## src/rtl/col_sched_pkg.sv

```systemverilog
// col_sched_pkg: shared types and constants for the column scheduler
package col_sched_pkg;
   typedef enum logic {IDLE, SWEEP} state_t;
   localparam int OVR_W = 16;
   localparam int SEC_W_MAX = 16;
   typedef struct packed {
      logic                 valid;
      logic                 mode;
      logic [SEC_W_MAX-1:0] sector;
   } pend_t;
endpackage

```

## src/rtl/col_window_calc.sv

```systemverilog
// col_window_calc: sector+mode -> first column and beat count of a sweep
// ports: sector/mode in; start (first column), count (beats in sweep) out
module col_window_calc #(
   parameter int NUM_COLS = 64,
   parameter int WINDOW   = 8
) (
   input  logic [$clog2(NUM_COLS)-1:0] sector,
   input  logic                        mode,
   output logic [$clog2(NUM_COLS)-1:0] start,
   output logic [$clog2(NUM_COLS):0]   count
);
   localparam int SW = $clog2(NUM_COLS);
   localparam int CW = SW + 1;
   localparam logic [SW-1:0] HALF = SW'(WINDOW / 2);
   // SW-bit subtraction wraps modulo NUM_COLS
   assign start = mode ? sector - HALF : sector;
   assign count = mode ? CW'(WINDOW) : CW'(NUM_COLS);
endmodule

```

## src/rtl/col_sched.sv

```systemverilog
// col_sched: streams LED column indices per angle step, with a one-deep pending slot
// ports: clk_in/rst_in (async active-high); theta_in/theta_valid_in/mode_in angle step;
//   col_index_out/col_valid_out/col_ready_in/col_last_out column stream; busy_out;
//   overrun_count_out counts overwritten pending steps when COL_SCHED_STATS_EN is defined, else 0
module col_sched
   import col_sched_pkg::*;
#(
   parameter int THETA_RES = 27,
   parameter int NUM_COLS  = 64,
   parameter int WINDOW    = 8
) (
   input  logic                        clk_in,
   input  logic                        rst_in,
   input  logic [THETA_RES-1:0]        theta_in,
   input  logic                        theta_valid_in,
   input  logic                        mode_in,
   output logic [$clog2(NUM_COLS)-1:0] col_index_out,
   output logic                        col_valid_out,
   input  logic                        col_ready_in,
   output logic                        col_last_out,
   output logic                        busy_out,
   output logic [OVR_W-1:0]            overrun_count_out
);
   localparam int SW = $clog2(NUM_COLS);
   localparam int CW = SW + 1;
   state_t state, n_state;
   pend_t pend, n_pend;
   logic [SW-1:0] sector, calc_sector, start, n_idx;
   logic [CW-1:0] count, rem, n_rem;
   logic calc_mode, acc, fin, load, store, ovr_hit, n_valid, n_last;
   logic unused_bits;
   assign sector = theta_in[THETA_RES-1 -: SW];
   assign unused_bits = ^{theta_in[THETA_RES-SW-1:0], pend.sector[SEC_W_MAX-1:SW]};
   // a waiting step always takes precedence over the live input when sourcing the next sweep
   assign calc_sector = pend.valid ? pend.sector[SW-1:0] : sector;
   assign calc_mode = pend.valid ? pend.mode : mode_in;
   col_window_calc #(.NUM_COLS(NUM_COLS), .WINDOW(WINDOW)) u_calc (
      .sector(calc_sector),
      .mode  (calc_mode),
      .start (start),
      .count (count)
   );
   always_comb begin
      acc = col_valid_out & col_ready_in;
      fin = acc & col_last_out;
      load = (state == IDLE & theta_valid_in) | (fin & (pend.valid | theta_valid_in));
      // a step landing on the final beat with an empty slot starts the next sweep directly
      store = theta_valid_in & state == SWEEP & !(fin & !pend.valid);
      ovr_hit = store & pend.valid & !fin;
      n_state = load ? SWEEP : (fin ? IDLE : state);
      n_idx = load ? start : (acc ? col_index_out + 1'b1 : col_index_out);
      n_rem = load ? count : (acc ? rem - 1'b1 : rem);
      n_valid = load | (col_valid_out & !fin);
      n_last = load ? (count == CW'(1)) : (acc ? rem == CW'(2) : col_last_out);
      n_pend = store ? pend_t'({1'b1, mode_in, SEC_W_MAX'(sector)}) : ((fin & pend.valid) ? '0 : pend);
   end
   always_ff @(posedge clk_in or posedge rst_in) begin
      if (rst_in) begin
         state <= IDLE;
         pend <= '0;
         col_index_out <= '0;
         rem <= '0;
         col_valid_out <= 1'b0;
         col_last_out <= 1'b0;
      end else begin
         state <= n_state;
         pend <= n_pend;
         col_index_out <= n_idx;
         rem <= n_rem;
         col_valid_out <= n_valid;
         col_last_out <= n_last;
      end
   end
   assign busy_out = state == SWEEP;
`ifdef COL_SCHED_STATS_EN
   always_ff @(posedge clk_in or posedge rst_in) begin
      if (rst_in) overrun_count_out <= '0;
      else if (ovr_hit && overrun_count_out != '1) overrun_count_out <= overrun_count_out + OVR_W'(1);
   end
`else
   logic unused_ovr;
   assign unused_ovr = ovr_hit;
   assign overrun_count_out = '0;
`endif
endmodule

```

## config.mk

```make
export PLATFORM = ihp-sg13g2
export DESIGN_NAME = col_sched
export DESIGN_NICKNAME = d
export VERILOG_FILES = /design/src/rtl/col_sched_pkg.sv /design/src/rtl/col_window_calc.sv /design/src/rtl/col_sched.sv
export SDC_FILE = /design/constraint.sdc
export NUM_CORES = 1
export LEC_CHECK = 0
export BUFFER_PORTS_ARGS = -buffer_cell sg13g2_buf_2
export CORE_UTILIZATION = 46
export CTS_CLUSTER_SIZE = 8
export DETAILED_ROUTE_END_ITERATION = 10
export GPL_TIMING_DRIVEN = 0
export PLACE_DENSITY = 0.86
export SLEW_MARGIN = 20
export SYNTH_ARGS = -nofsm -noshare
export SYNTH_HDL_FRONTEND = slang
export SYNTH_SLANG_ARGS = --single-unit
```

## constraint.sdc

```tcl
create_clock -name clk_in -period 1.33 [get_ports clk_in]
set_input_delay 0.266 -clock clk_in [delete_from_list [all_inputs] [get_ports clk_in]]
set_output_delay 0.266 -clock clk_in [all_outputs]
set_load 0.01 [all_outputs]
```

==> results_dict.tcl, run 1 <==
set metrics [dict create \
    clock.fmax_ghz 0.8464 \
    dp_hpwl_um 3581 \
    postCtsSetupRepairBufs 0 \
    insertion_delay_ns 0.19 \
    wl_metal2_um 2526 \
    gr-total-overflow 0 \
    fillCellCount 317 \
    hold_class "primary input to flip-flop" \
    p_total_w 0.002640 \
    cp.arrival_ns 1.24 \
    setup_viol 0 \
    cts_hold_buf 0 \
    coreArea_sq_um 5343 \
    grt_usage_pct 5.525 \
    cts-root-buf "buf_4" \
    final-max-slew-violation-count 0 \
    rr_startpoint "col_valid_out" \
    nNetsFinal 244 \
    p_sw_w 0.0007436 \
    cp-end-kind "flip-flop" \
    clock-sinks 24 \
    max_cap_viol_count 0 \
    synth_top_cell_by_area "dfrbpq_1" \
    cts_resized 0 \
    netSwitchingFraction_pct 28.16 \
    multi_input_area_sq_um 1081 \
    synth_cells 163 \
    leakage_nw 159.2 \
    start_util_pct 48.12 \
    synth_top_area_share_pct 45.74 \
    layout_min_cycle_time_ns 1.181 \
    synthTopCellsByCount "dfrbpq_1, o21ai_1, buf_1, inv_1, a22oi_1" \
    grt_pass1_vias 1212 \
    synth-seq-area-share_pct 45.74 \
    avgRoutedWirePerCell_um 21.24 \
    fin_crit_sh_pct 88.83 \
    p_comb_share_pct 31.8 \
    vias 1166 \
    antenna_found_initial 0 \
    yosys-top-cells-area "dfrbpq_1, o21ai_1, mux2_1, buf_1, a22oi_1" \
    power_density_nw_per_um2 884.7 \
    holdPathStages 3 \
    pwr-share-seq_pct 57.3 \
    cts_buffer_depth 2 \
    tap-cell-count 0 \
    dr.max_layer_used "Metal4" \
    clock_skew_ns 0.003122 \
    syn_to_final_growth_pct 16.09 \
    required_ns 1.39 \
    vias_per_cell 5.552 \
    regArea_sq_um 1176 \
    rr_worst_depth 7 \
    metal4_length_um 73 \
    firstDrtPassIters 4 \
    vdd_drop_max_mv 4.987 \
    synth-seq-cells 24 \
    hold_viol_final 0 \
    rows 19 \
    syn_area_sq_um 2571 \
    drc 0 \
    antennaDiodeCount 0 \
    synth_warnings 1 \
    final_layout_size_suffix_gt1_share_pct 19.05 \
    syn-mean-instance-area_sq_um 15.77 \
    tritoncts "done" \
    grt_max_degree 9 \
    hold_ws_ns 0.2556 \
    holdCritStartpoint "theta_in[21]" \
    timing.rr.end "col_index_out[4]" \
    r2r_setup_slack_ns 0.15 \
    worstSetupPathType "flip-flop to flip-flop" \
    p_int_w 0.001897 \
    rsz0062_at_grt "no" \
    drt_iter0_drc 77 \
    grt_pass1_wl_um 7365 \
    wl_um 4461 \
    relSlewSlack_pct 90.40 \
    cts.clk_slew.worst_paths_ns 0.04 \
    drv_fanout 0 \
    ys_types 32 \
    wl_metal3_um 1862 \
    path_max_fanout 8 \
    worst_slew_pin_slew_ns 0.2406 \
    ant_nets 0 \
    start_kind "flip-flop" \
    power_frac_clock_pct 10.9 \
    ys.flop_type "dfrbpq_1" \
    synth.most_common_cell "dfrbpq_1" \
    die_w_um 109.8 \
    status "finished clean" \
    gp_congestion 0.4833 \
    hold_end "pend[0]" \
    io_buffers 19 \
    htree_levels 2 \
    die-area_sq_um 12050 \
    cts-buffers-inserted 5 \
    ioPinCount 57 \
    die_y_um 109.8 \
]
## sequential cells by signal, summed over array words and instances (netlist names)
signal	flops
busy_out	1
col_index_out	6
col_last_out	1
col_valid_out	1
pend	8
rem	7
## power groups by stage
| stage | sequential (W) | combinational, W | clock, W |
|---|---|---|---|
| 3_5_place_dp | 0.00153 | 0.000837 | 0 |
| 3_3_place_gp | 0.00152 | 0.000799 | 0 |
| 4_1_cts | 0.00151 | 0.000840 | 0.000300 |
| 5_1_grt | 0.00154 | 0.000944 | 0.000327 |
| 2_1_floorplan | 0.00151 | 0.000592 | 0 |
| 6_report | 0.00151 | 0.000839 | 0.000288 |
## cells in the final DEF (no fill, tap or decap), drive strengths merged, types with 7 or more instances in the layout
cell	n
o21ai	20
inv	16
tielo	16
a21o	7
a21oi	11
nand3	7
a22oi	10
dfrbpq	24
mux2	8
nor2	7
buf	55
## per-layer routing
layer	GRT usage, %	vias to the layer above
Metal1	-	649
Metal2	15.03	496
Metal3	8.018	21
Metal4	0	0
Metal5	0	-
## how the worst max path moves through the flow
stage | from | cells after the start | slack, ns | end
3_5_place_dp | col_ready_in | 8 | -0.006 | col_index_out[4]
2_1_floorplan | col_ready_in | 6 | 0.35 | col_index_out[4]
3_3_place_gp | col_ready_in | 7 | 0.21 | col_index_out[4]
4_1_cts | col_valid_out | 7 | 0.08 | col_index_out[4]
5_1_grt | col_valid_out | 7 | 0.07 | col_index_out[4]
6_report | col_valid_out | 7 | 0.15 | col_index_out[4]
## cells by family after synthesis
kind of cell              after synthesis  share of synthesized area, %
and+or+nand+nor                        37                         13.69
AOI/OAI and AO/OA                      49                         19.89
other                                   1                        0.2823
muxes                                   8                         5.647
buffers and inverters                  39                         11.93
xor gates and xnor gates                5                         2.823
DFF                                    24                         45.74
## layout make-up
cell class | count | area share [%]
multi-input cells | 99 | 36.23
flip-flops and latches | 24 | 39.39
tie cells | 16 | 3.891
inverters | 16 | 2.918
plain buffers | 23 | 7.356
repair buffers | 27 | 7.781
clock buffers | 5 | 2.432
## through the flow
stage,util (%),instances,setup TNS (ns),cell area (sq um),setup slack (ns)
floorplan,-,178,0,2680,0.3503
global placement,53.38,197,0,2852,0.2129
detailed placement,54.47,205,-0.006062,2910,-0.006062
CTS,55.82,210,0,2983,0.08102
global route,55.86,210,0,2985,0.07494
finish,55.86,210,0,2985,0.1485
## worst max-delay path: stages (launching register included)
cell and delay, ns:
dfrbpq_1 0.24, and3_1 0.16, buf_8 0.09, a21o_2 0.13, buf_8 0.08, buf_2 0.12
o21ai_1 0.09, a221oi_1 0.13
(Power assumes the default switching activity.)
==> inputs of run 2 (changes only) <==
- PLACE_DENSITY: 0.86 -> 0.84
- RECOVER_POWER: unset -> 25
- SYNTH_HIERARCHICAL: unset -> 1
==> run 2 against run 1 <==
Net effect: register-to-register slack lost 0.04 ns; synthesized cell count rose by 25%; largest power group unchanged; final area grew 11%; clock-buffer cell count did not move; die area increased by 5.6%; highest routed layer unchanged; via count up 24%.
==> results_dict.tcl, run 2 <==
set metrics [dict create \
    status "finished clean" \
    syn_area_sq_um 2783 \
    slowest_stage "dfrbpq_1" \
    ys.flop_type "dfrbpq_1" \
    layout_min_cycle_time_ns 1.219 \
    firstDrtPassIters 4 \
    drc 0 \
    vias 1444 \
    cp_common_cell "o21ai_1" \
    synth_top_cell_by_area "dfrbpq_1" \
    tns_ns 0 \
    worst_slew_pin_slew_ns 0.2763 \
    cts-buffers-inserted 5 \
    final_cell_mix "buf_1, o21ai_1, nand2_1, dfrbpq_1, buf_2" \
    r2r_setup_slack_ns 0.11 \
    vias_per_cell 5.511 \
    yosys-top-cells-area "dfrbpq_1, o21ai_1, buf_1, nand2_1, nor2_1" \
    insertion_delay_ns 0.19 \
    syn_to_final_growth_pct 19.23 \
    coreArea_sq_um 5842 \
    die_w_um 112.8 \
    ys_types 30 \
    synth_cells 203 \
    start_kind "flip-flop" \
    grt_max_degree 9 \
    nNetsFinal 296 \
    largest_register "pend" \
    rows 20 \
    antenna_found_initial 0 \
    synth_warnings 4 \
    gr-total-overflow 0 \
    setup_viol 0 \
    antennaDiodeCount 0 \
    grt_pass1_vias 1413 \
    drt_iter0_drc 67 \
    die-area_sq_um 12720 \
    tap-cell-count 0 \
    wl_um 5327 \
    slowest_delay_ns 0.24 \
    die_y_um 112.8 \
    rsz0062_at_grt "no" \
    top_regs "pend x8, rem x7, col_index_out x6" \
    cp.arrival_ns 1.28 \
    io_buffers 19 \
    htree_levels 2 \
    cts-root-buf "buf_4" \
    gp_congestion 0.4828 \
    path_cells "nand3_1 -> o21ai_1 -> buf_8 -> buf_1 -> o21ai_1 -> a22oi_1" \
    grt_pass1_wl_um 8647 \
    max_cap_viol_count 0 \
    synthTopCellsByCount "o21ai_1, buf_1, dfrbpq_1, nand2_1, inv_1" \
    avgRoutedWirePerCell_um 20.33 \
    tritoncts "done" \
    required_ns 1.40 \
    synth-seq-area-share_pct 42.24 \
    layout_commonest_cell "buf_1" \
    hold_class "primary input to flip-flop" \
    drv_fanout 0 \
    fin_cells 262 \
    start_util_pct 47.64 \
    cp-end-kind "flip-flop" \
    cts_buffer_depth 2 \
    largest_register_ffs 8 \
    clock_skew_ns 0.0009435 \
    leakage_nw 175.0 \
    final-max-slew-violation-count 0 \
    synth-seq-cells 24 \
    vdd_drop_max_mv 4.920 \
    grt_usage_pct 6.117 \
    relSlewSlack_pct 88.98 \
    power_density_nw_per_um2 744.7 \
    clock.fmax_ghz 0.8202 \
    final_layout_size_suffix_gt1_share_pct 13.74 \
    ant_nets 0 \
    synth.most_common_cell "o21ai_1" \
    hold_viol_final 0 \
    synth_top_area_share_pct 42.24 \
    worstSetupPathType "flip-flop to flip-flop" \
    dpl.cell_count 250 \
    ioPinCount 57 \
    path_max_fanout 8 \
    fin_crit_sh_pct 91.67 \
    dp_hpwl_um 4148 \
    clock-sinks 24 \
    cts.clk_slew.worst_paths_ns 0.04 \
    syn-mean-instance-area_sq_um 13.71 \
]
==> run 2: changes by cell type in the layout (fill, tap and decap cells not counted), moves of 7 or more <==
cell / delta
a22oi_1: -9
nand2_1: +19
mux2_1: -7
o21ai_1: +9
nor2_1: +9
buf_1: +16
==> run 2: kinds of logic after synthesis <==
family / after synthesis / share of synthesized area, %
AO/OA/AOI/OAI: 47 / 17.34
flip-flops: 24 / 42.24
other: 2 / 0.5215
multiplexers: 2 / 1.369
AND/OR/NAND/NOR: 73 / 22.82
XOR/XNOR: 7 / 3.651
buffers and inverters: 48 / 12.06
==> run 2: report_power, final <==
part	internal, W	total (W)	switching (W)
clock	0.000139	0.000290	0.000151
combinational	0.000344	0.000720	0.000375
sequential	0.00131	0.00146	0.000154
total	0.00179	0.00247	0.000680
==> run 2: worst max-delay path, delay by kind of cell, from the launching register on <==
kind                   cells  cell delay [ns]
AOI/OAI and AO/OA          3             0.39
buffers and inverters      2             0.31
DFF                        1             0.24
and+or+nand+nor            1             0.15
==> run 2: path summary, 6_finish.rpt <==
check                              from       end  depth (start not counted)
max                        col_last_out    rem[3]                          6
min                        theta_in[23]   pend[2]                          3
max reg2reg                col_last_out    rem[3]                          6
min reg2reg                     pend[2]   pend[2]                          2
max in group asynchronous        rst_in  busy_out                          4
min in group asynchronous        rst_in   pend[0]                          3
==> run 2: metal layers <==
layer,part of all wire (%),up-vias,wire (um),global-route usage (%)
Metal4,3.9,0,208,0
Metal1,-,774,-,-
Metal3,44,42,2362,9.784
Metal2,52,628,2756,15.36
Metal5,0,-,0,0
==> run 2: area by class of cell <==
class,instances,area [sq um]
buffer,30,239.5
clock buffer,5,72.58
tie,21,152.4
fill,324,2524
multi-input combinational,129,1257
sequential,24,1176
inverter,18,97.98
timing repair buffer,35,323.0
==> run 2: repair_timing <==
item                                    in CTS  in global routing
hold buffers                                 0                  0
pin swaps                                    2                  2
setup buffers                                4                  3
endpoints found under the setup margin       7                  8
gates resized for setup                      3                  4
==> run 2: stage by stage <==
step | hold WS (ns) | utilization, % | power (W) | setup WS, ns | area, sq um
after floorplan | 0.2626 | - | 0.001914 | 0.1839 | 2921
after global placement | 0.2717 | 52.95 | 0.002116 | -0.01130 | 3094
after detailed placement | 0.2757 | 54.07 | 0.002154 | -0.1995 | 3159
after CTS | 0.2616 | 55.99 | 0.002457 | 0.008913 | 3271
after global routing | 0.2670 | 56.80 | 0.002613 | 0.01308 | 3319
final | 0.2663 | 56.80 | 0.002471 | 0.1108 | 3319
==> inputs of run 3 (changes only) <==
- ABC_AREA: unset -> 1
- CORE_ASPECT_RATIO: unset -> 0.6
==> run 3 against run 2 <==
Net effect: combinational power grew 62%; power grew 21%; synthesized area grew 6.3%; sequential share of layout area shrank 1.4 points; first-iteration DRC count grew 76%; critical path depth grew 4; worst setup slack lost 0.0011 ns; final area grew 4.6%; critical endpoint is now rem[0]; highest routed layer unchanged.
==> results_dict.tcl, run 3 <==
set metrics [dict create \
    cts.clk_slew.worst_paths_ns 0.05 \
    cts-root-buf "buf_4" \
    path_delay_family "buffers and inverters" \
    cp.depth 10 \
    vias_per_cell 5.139 \
    final-max-slew-violation-count 0 \
    slowest_delay_ns 0.20 \
    cp-end-kind "flip-flop" \
    fillCellCount 378 \
    tritoncts "done" \
    worst_slew_pin_slew_ns 0.4451 \
    nNetsFinal 321 \
    wl_um 5810 \
    syn_to_final_growth_pct 17.42 \
    drc 0 \
    synth-seq-area-share_pct 39.75 \
    slowest_stage "dfrbpq_2" \
    critical_path_buf_inv_count 5 \
    ant_nets 0 \
    insertion_delay_ns 0.19 \
    path_cells "nand3_1 -> inv_2 -> nand2_2 -> nand2_2 -> buf_8 -> buf_4 -> buf_16 -> buf_4 -> o21ai_1 -> o21ai_1" \
    tns_ns 0 \
    grt_pass1_wl_um 9684 \
    gr-total-overflow 0 \
    syn_area_sq_um 2957 \
    worstSetupPathType "flip-flop to flip-flop" \
    vias 1475 \
    required_ns 1.39 \
    largest_register_ffs 8 \
    top_regs "pend x8, rem x7, col_index_out x6" \
    path_max_fanout 8 \
    die_w_um 138.5 \
    clock.fmax_ghz 0.8194 \
    grt_usage_pct 6.365 \
    leakage_nw 188.6 \
    rr_worst_depth 10 \
    setup_viol 0 \
    cts_buffer_depth 2 \
    layout_commonest_cell "nand2_1" \
    rows 16 \
    die_y_um 97.11 \
    layout_min_cycle_time_ns 1.220 \
    ys.flop_type "dfrbpq_1" \
    relSlewSlack_pct 82.25 \
    synth_top_cell_by_area "dfrbpq_1" \
    syn-mean-instance-area_sq_um 12.80 \
    grt_pass1_vias 1580 \
    ys_types 26 \
    max_cap_viol_count 0 \
    hold_viol_final 0 \
    dp_hpwl_um 4648 \
    drt_iter0_drc 118 \
    synthTopCellsByCount "nand2_1, buf_1, dfrbpq_1" \
    synth-seq-cells 24 \
    status "finished clean" \
    antenna_found_initial 0 \
    grt_max_degree 9 \
    fin_crit_sh_pct 91.76 \
    hold_ws_ns 0.2450 \
    clock-sinks 24 \
    synth_warnings 4 \
    cp.arrival_ns 1.28 \
    final_layout_size_suffix_gt1_share_pct 17.77 \
    start_util_pct 47.38 \
    vdd_drop_max_mv 9.613 \
    synth_cells 231 \
    ioPinCount 57 \
    rsz0062_at_grt "no" \
    cts_hold_buf 0 \
    synth_top_area_share_pct 39.75 \
    clock_skew_ns 0.005602 \
    holdPathStages 3 \
    hold_class "primary input to flip-flop" \
    tap-cell-count 0 \
    gp_congestion 0.4830 \
    largest_register "pend" \
    power_density_nw_per_um2 858.8 \
    coreArea_sq_um 6242 \
    antennaDiodeCount 0 \
    yosys-top-cells-area "dfrbpq_1, nand2_1, o21ai_1, buf_1, nand3_1" \
    cts-buffers-inserted 5 \
    drv_fanout 0 \
    final_cell_mix "nand2_1, buf_1, inv_1, buf_2" \
    die-area_sq_um 13450 \
    synth.most_common_cell "nand2_1" \
    start_kind "flip-flop" \
    htree_levels 2 \
    avgRoutedWirePerCell_um 20.24 \
    firstDrtPassIters 4 \
    io_buffers 19 \
]
==> run 3: layout make-up <==
type	instances	area, sq um	area share, %
flip-flops and latches	24	1181	34.01
tie cells	21	152.4	4.389
repair buffers	32	293.9	8.464
inverters	26	156.0	4.493
multi-input cells	149	1305	37.57
plain buffers	30	312.1	8.986
clock buffers	5	72.58	2.090
==> run 3: path summary, 6_finish.rpt <==
check | startpoint | slack, ns | end
min reg2reg | pend[1] | 0.30 | pend[1]
max | col_valid_out | 0.11 | rem[0]
max in group asynchronous | rst_in | 0.37 | col_index_out[4]
min | theta_in[26] | 0.25 | pend[5]
max reg2reg | col_valid_out | 0.11 | rem[0]
min in group asynchronous | rst_in | 0.44 | rem[2]
==> run 3: stage by stage <==
step	total power, W	util, %	instance area [sq um]	instances	worst slack [ns]
2_1_floorplan	0.002315	-	3095	250	0.2228
3_3_place_gp	0.002554	52.35	3268	269	0.04220
3_5_place_dp	0.002640	53.63	3348	280	-0.2759
4_1_cts	0.002946	55.12	3440	286	0.01200
5_1_grt	0.003181	55.64	3473	287	0.008449
6_report	0.002982	55.64	3473	287	0.1096
==> run 3: power breakdown <==
group          switching (W)  internal, W
logic               0.000627     0.000539
registers           0.000164      0.00136
clock network       0.000152     0.000139
total               0.000943      0.00204
==> run 3: repair_timing <==
| action | in CTS | in global routing |
|---|---|---|
| pin swaps | 1 | 3 |
| setup buffers | 1 | 1 |
| setup endpoints to repair | 10 | 13 |
| cloned | 0 | 0 |
| resized for setup | 5 | 8 |
==> run 3: logic make-up (layout without fill, tap and decap cells) <==
| logic type | count (synthesis) | after routing | synth area share [%] |
|---|---|---|---|
| flops | 24 | 24 | 39.75 |
| buf+inv | 56 | 93 | 15.83 |
| simple gates | 110 | 110 | 30.37 |
| xor+xnor | 7 | 7 | 3.436 |
| compound gates | 32 | 32 | 10.12 |
| other cells | 2 | 21 | 0.4908 |
==> run 3: metal layers <==
| metal | wire length, um | track usage (%) |
|---|---|---|
| Metal5 | 0 | 0 |
| Metal4 | 102 | 0 |
| Metal3 | 2829 | 10.97 |
| Metal2 | 2878 | 15.02 |
==> run 3: worst register-to-register path, stage by stage (launching register included) <==
cell	delay, ns
dfrbpq_2	0.20
nand3_1	0.16
inv_2	0.07
nand2_2	0.06
nand2_2	0.06
buf_8	0.08
buf_4	0.12
buf_16	0.08
buf_4	0.11
o21ai_1	0.07
o21ai_1	0.09
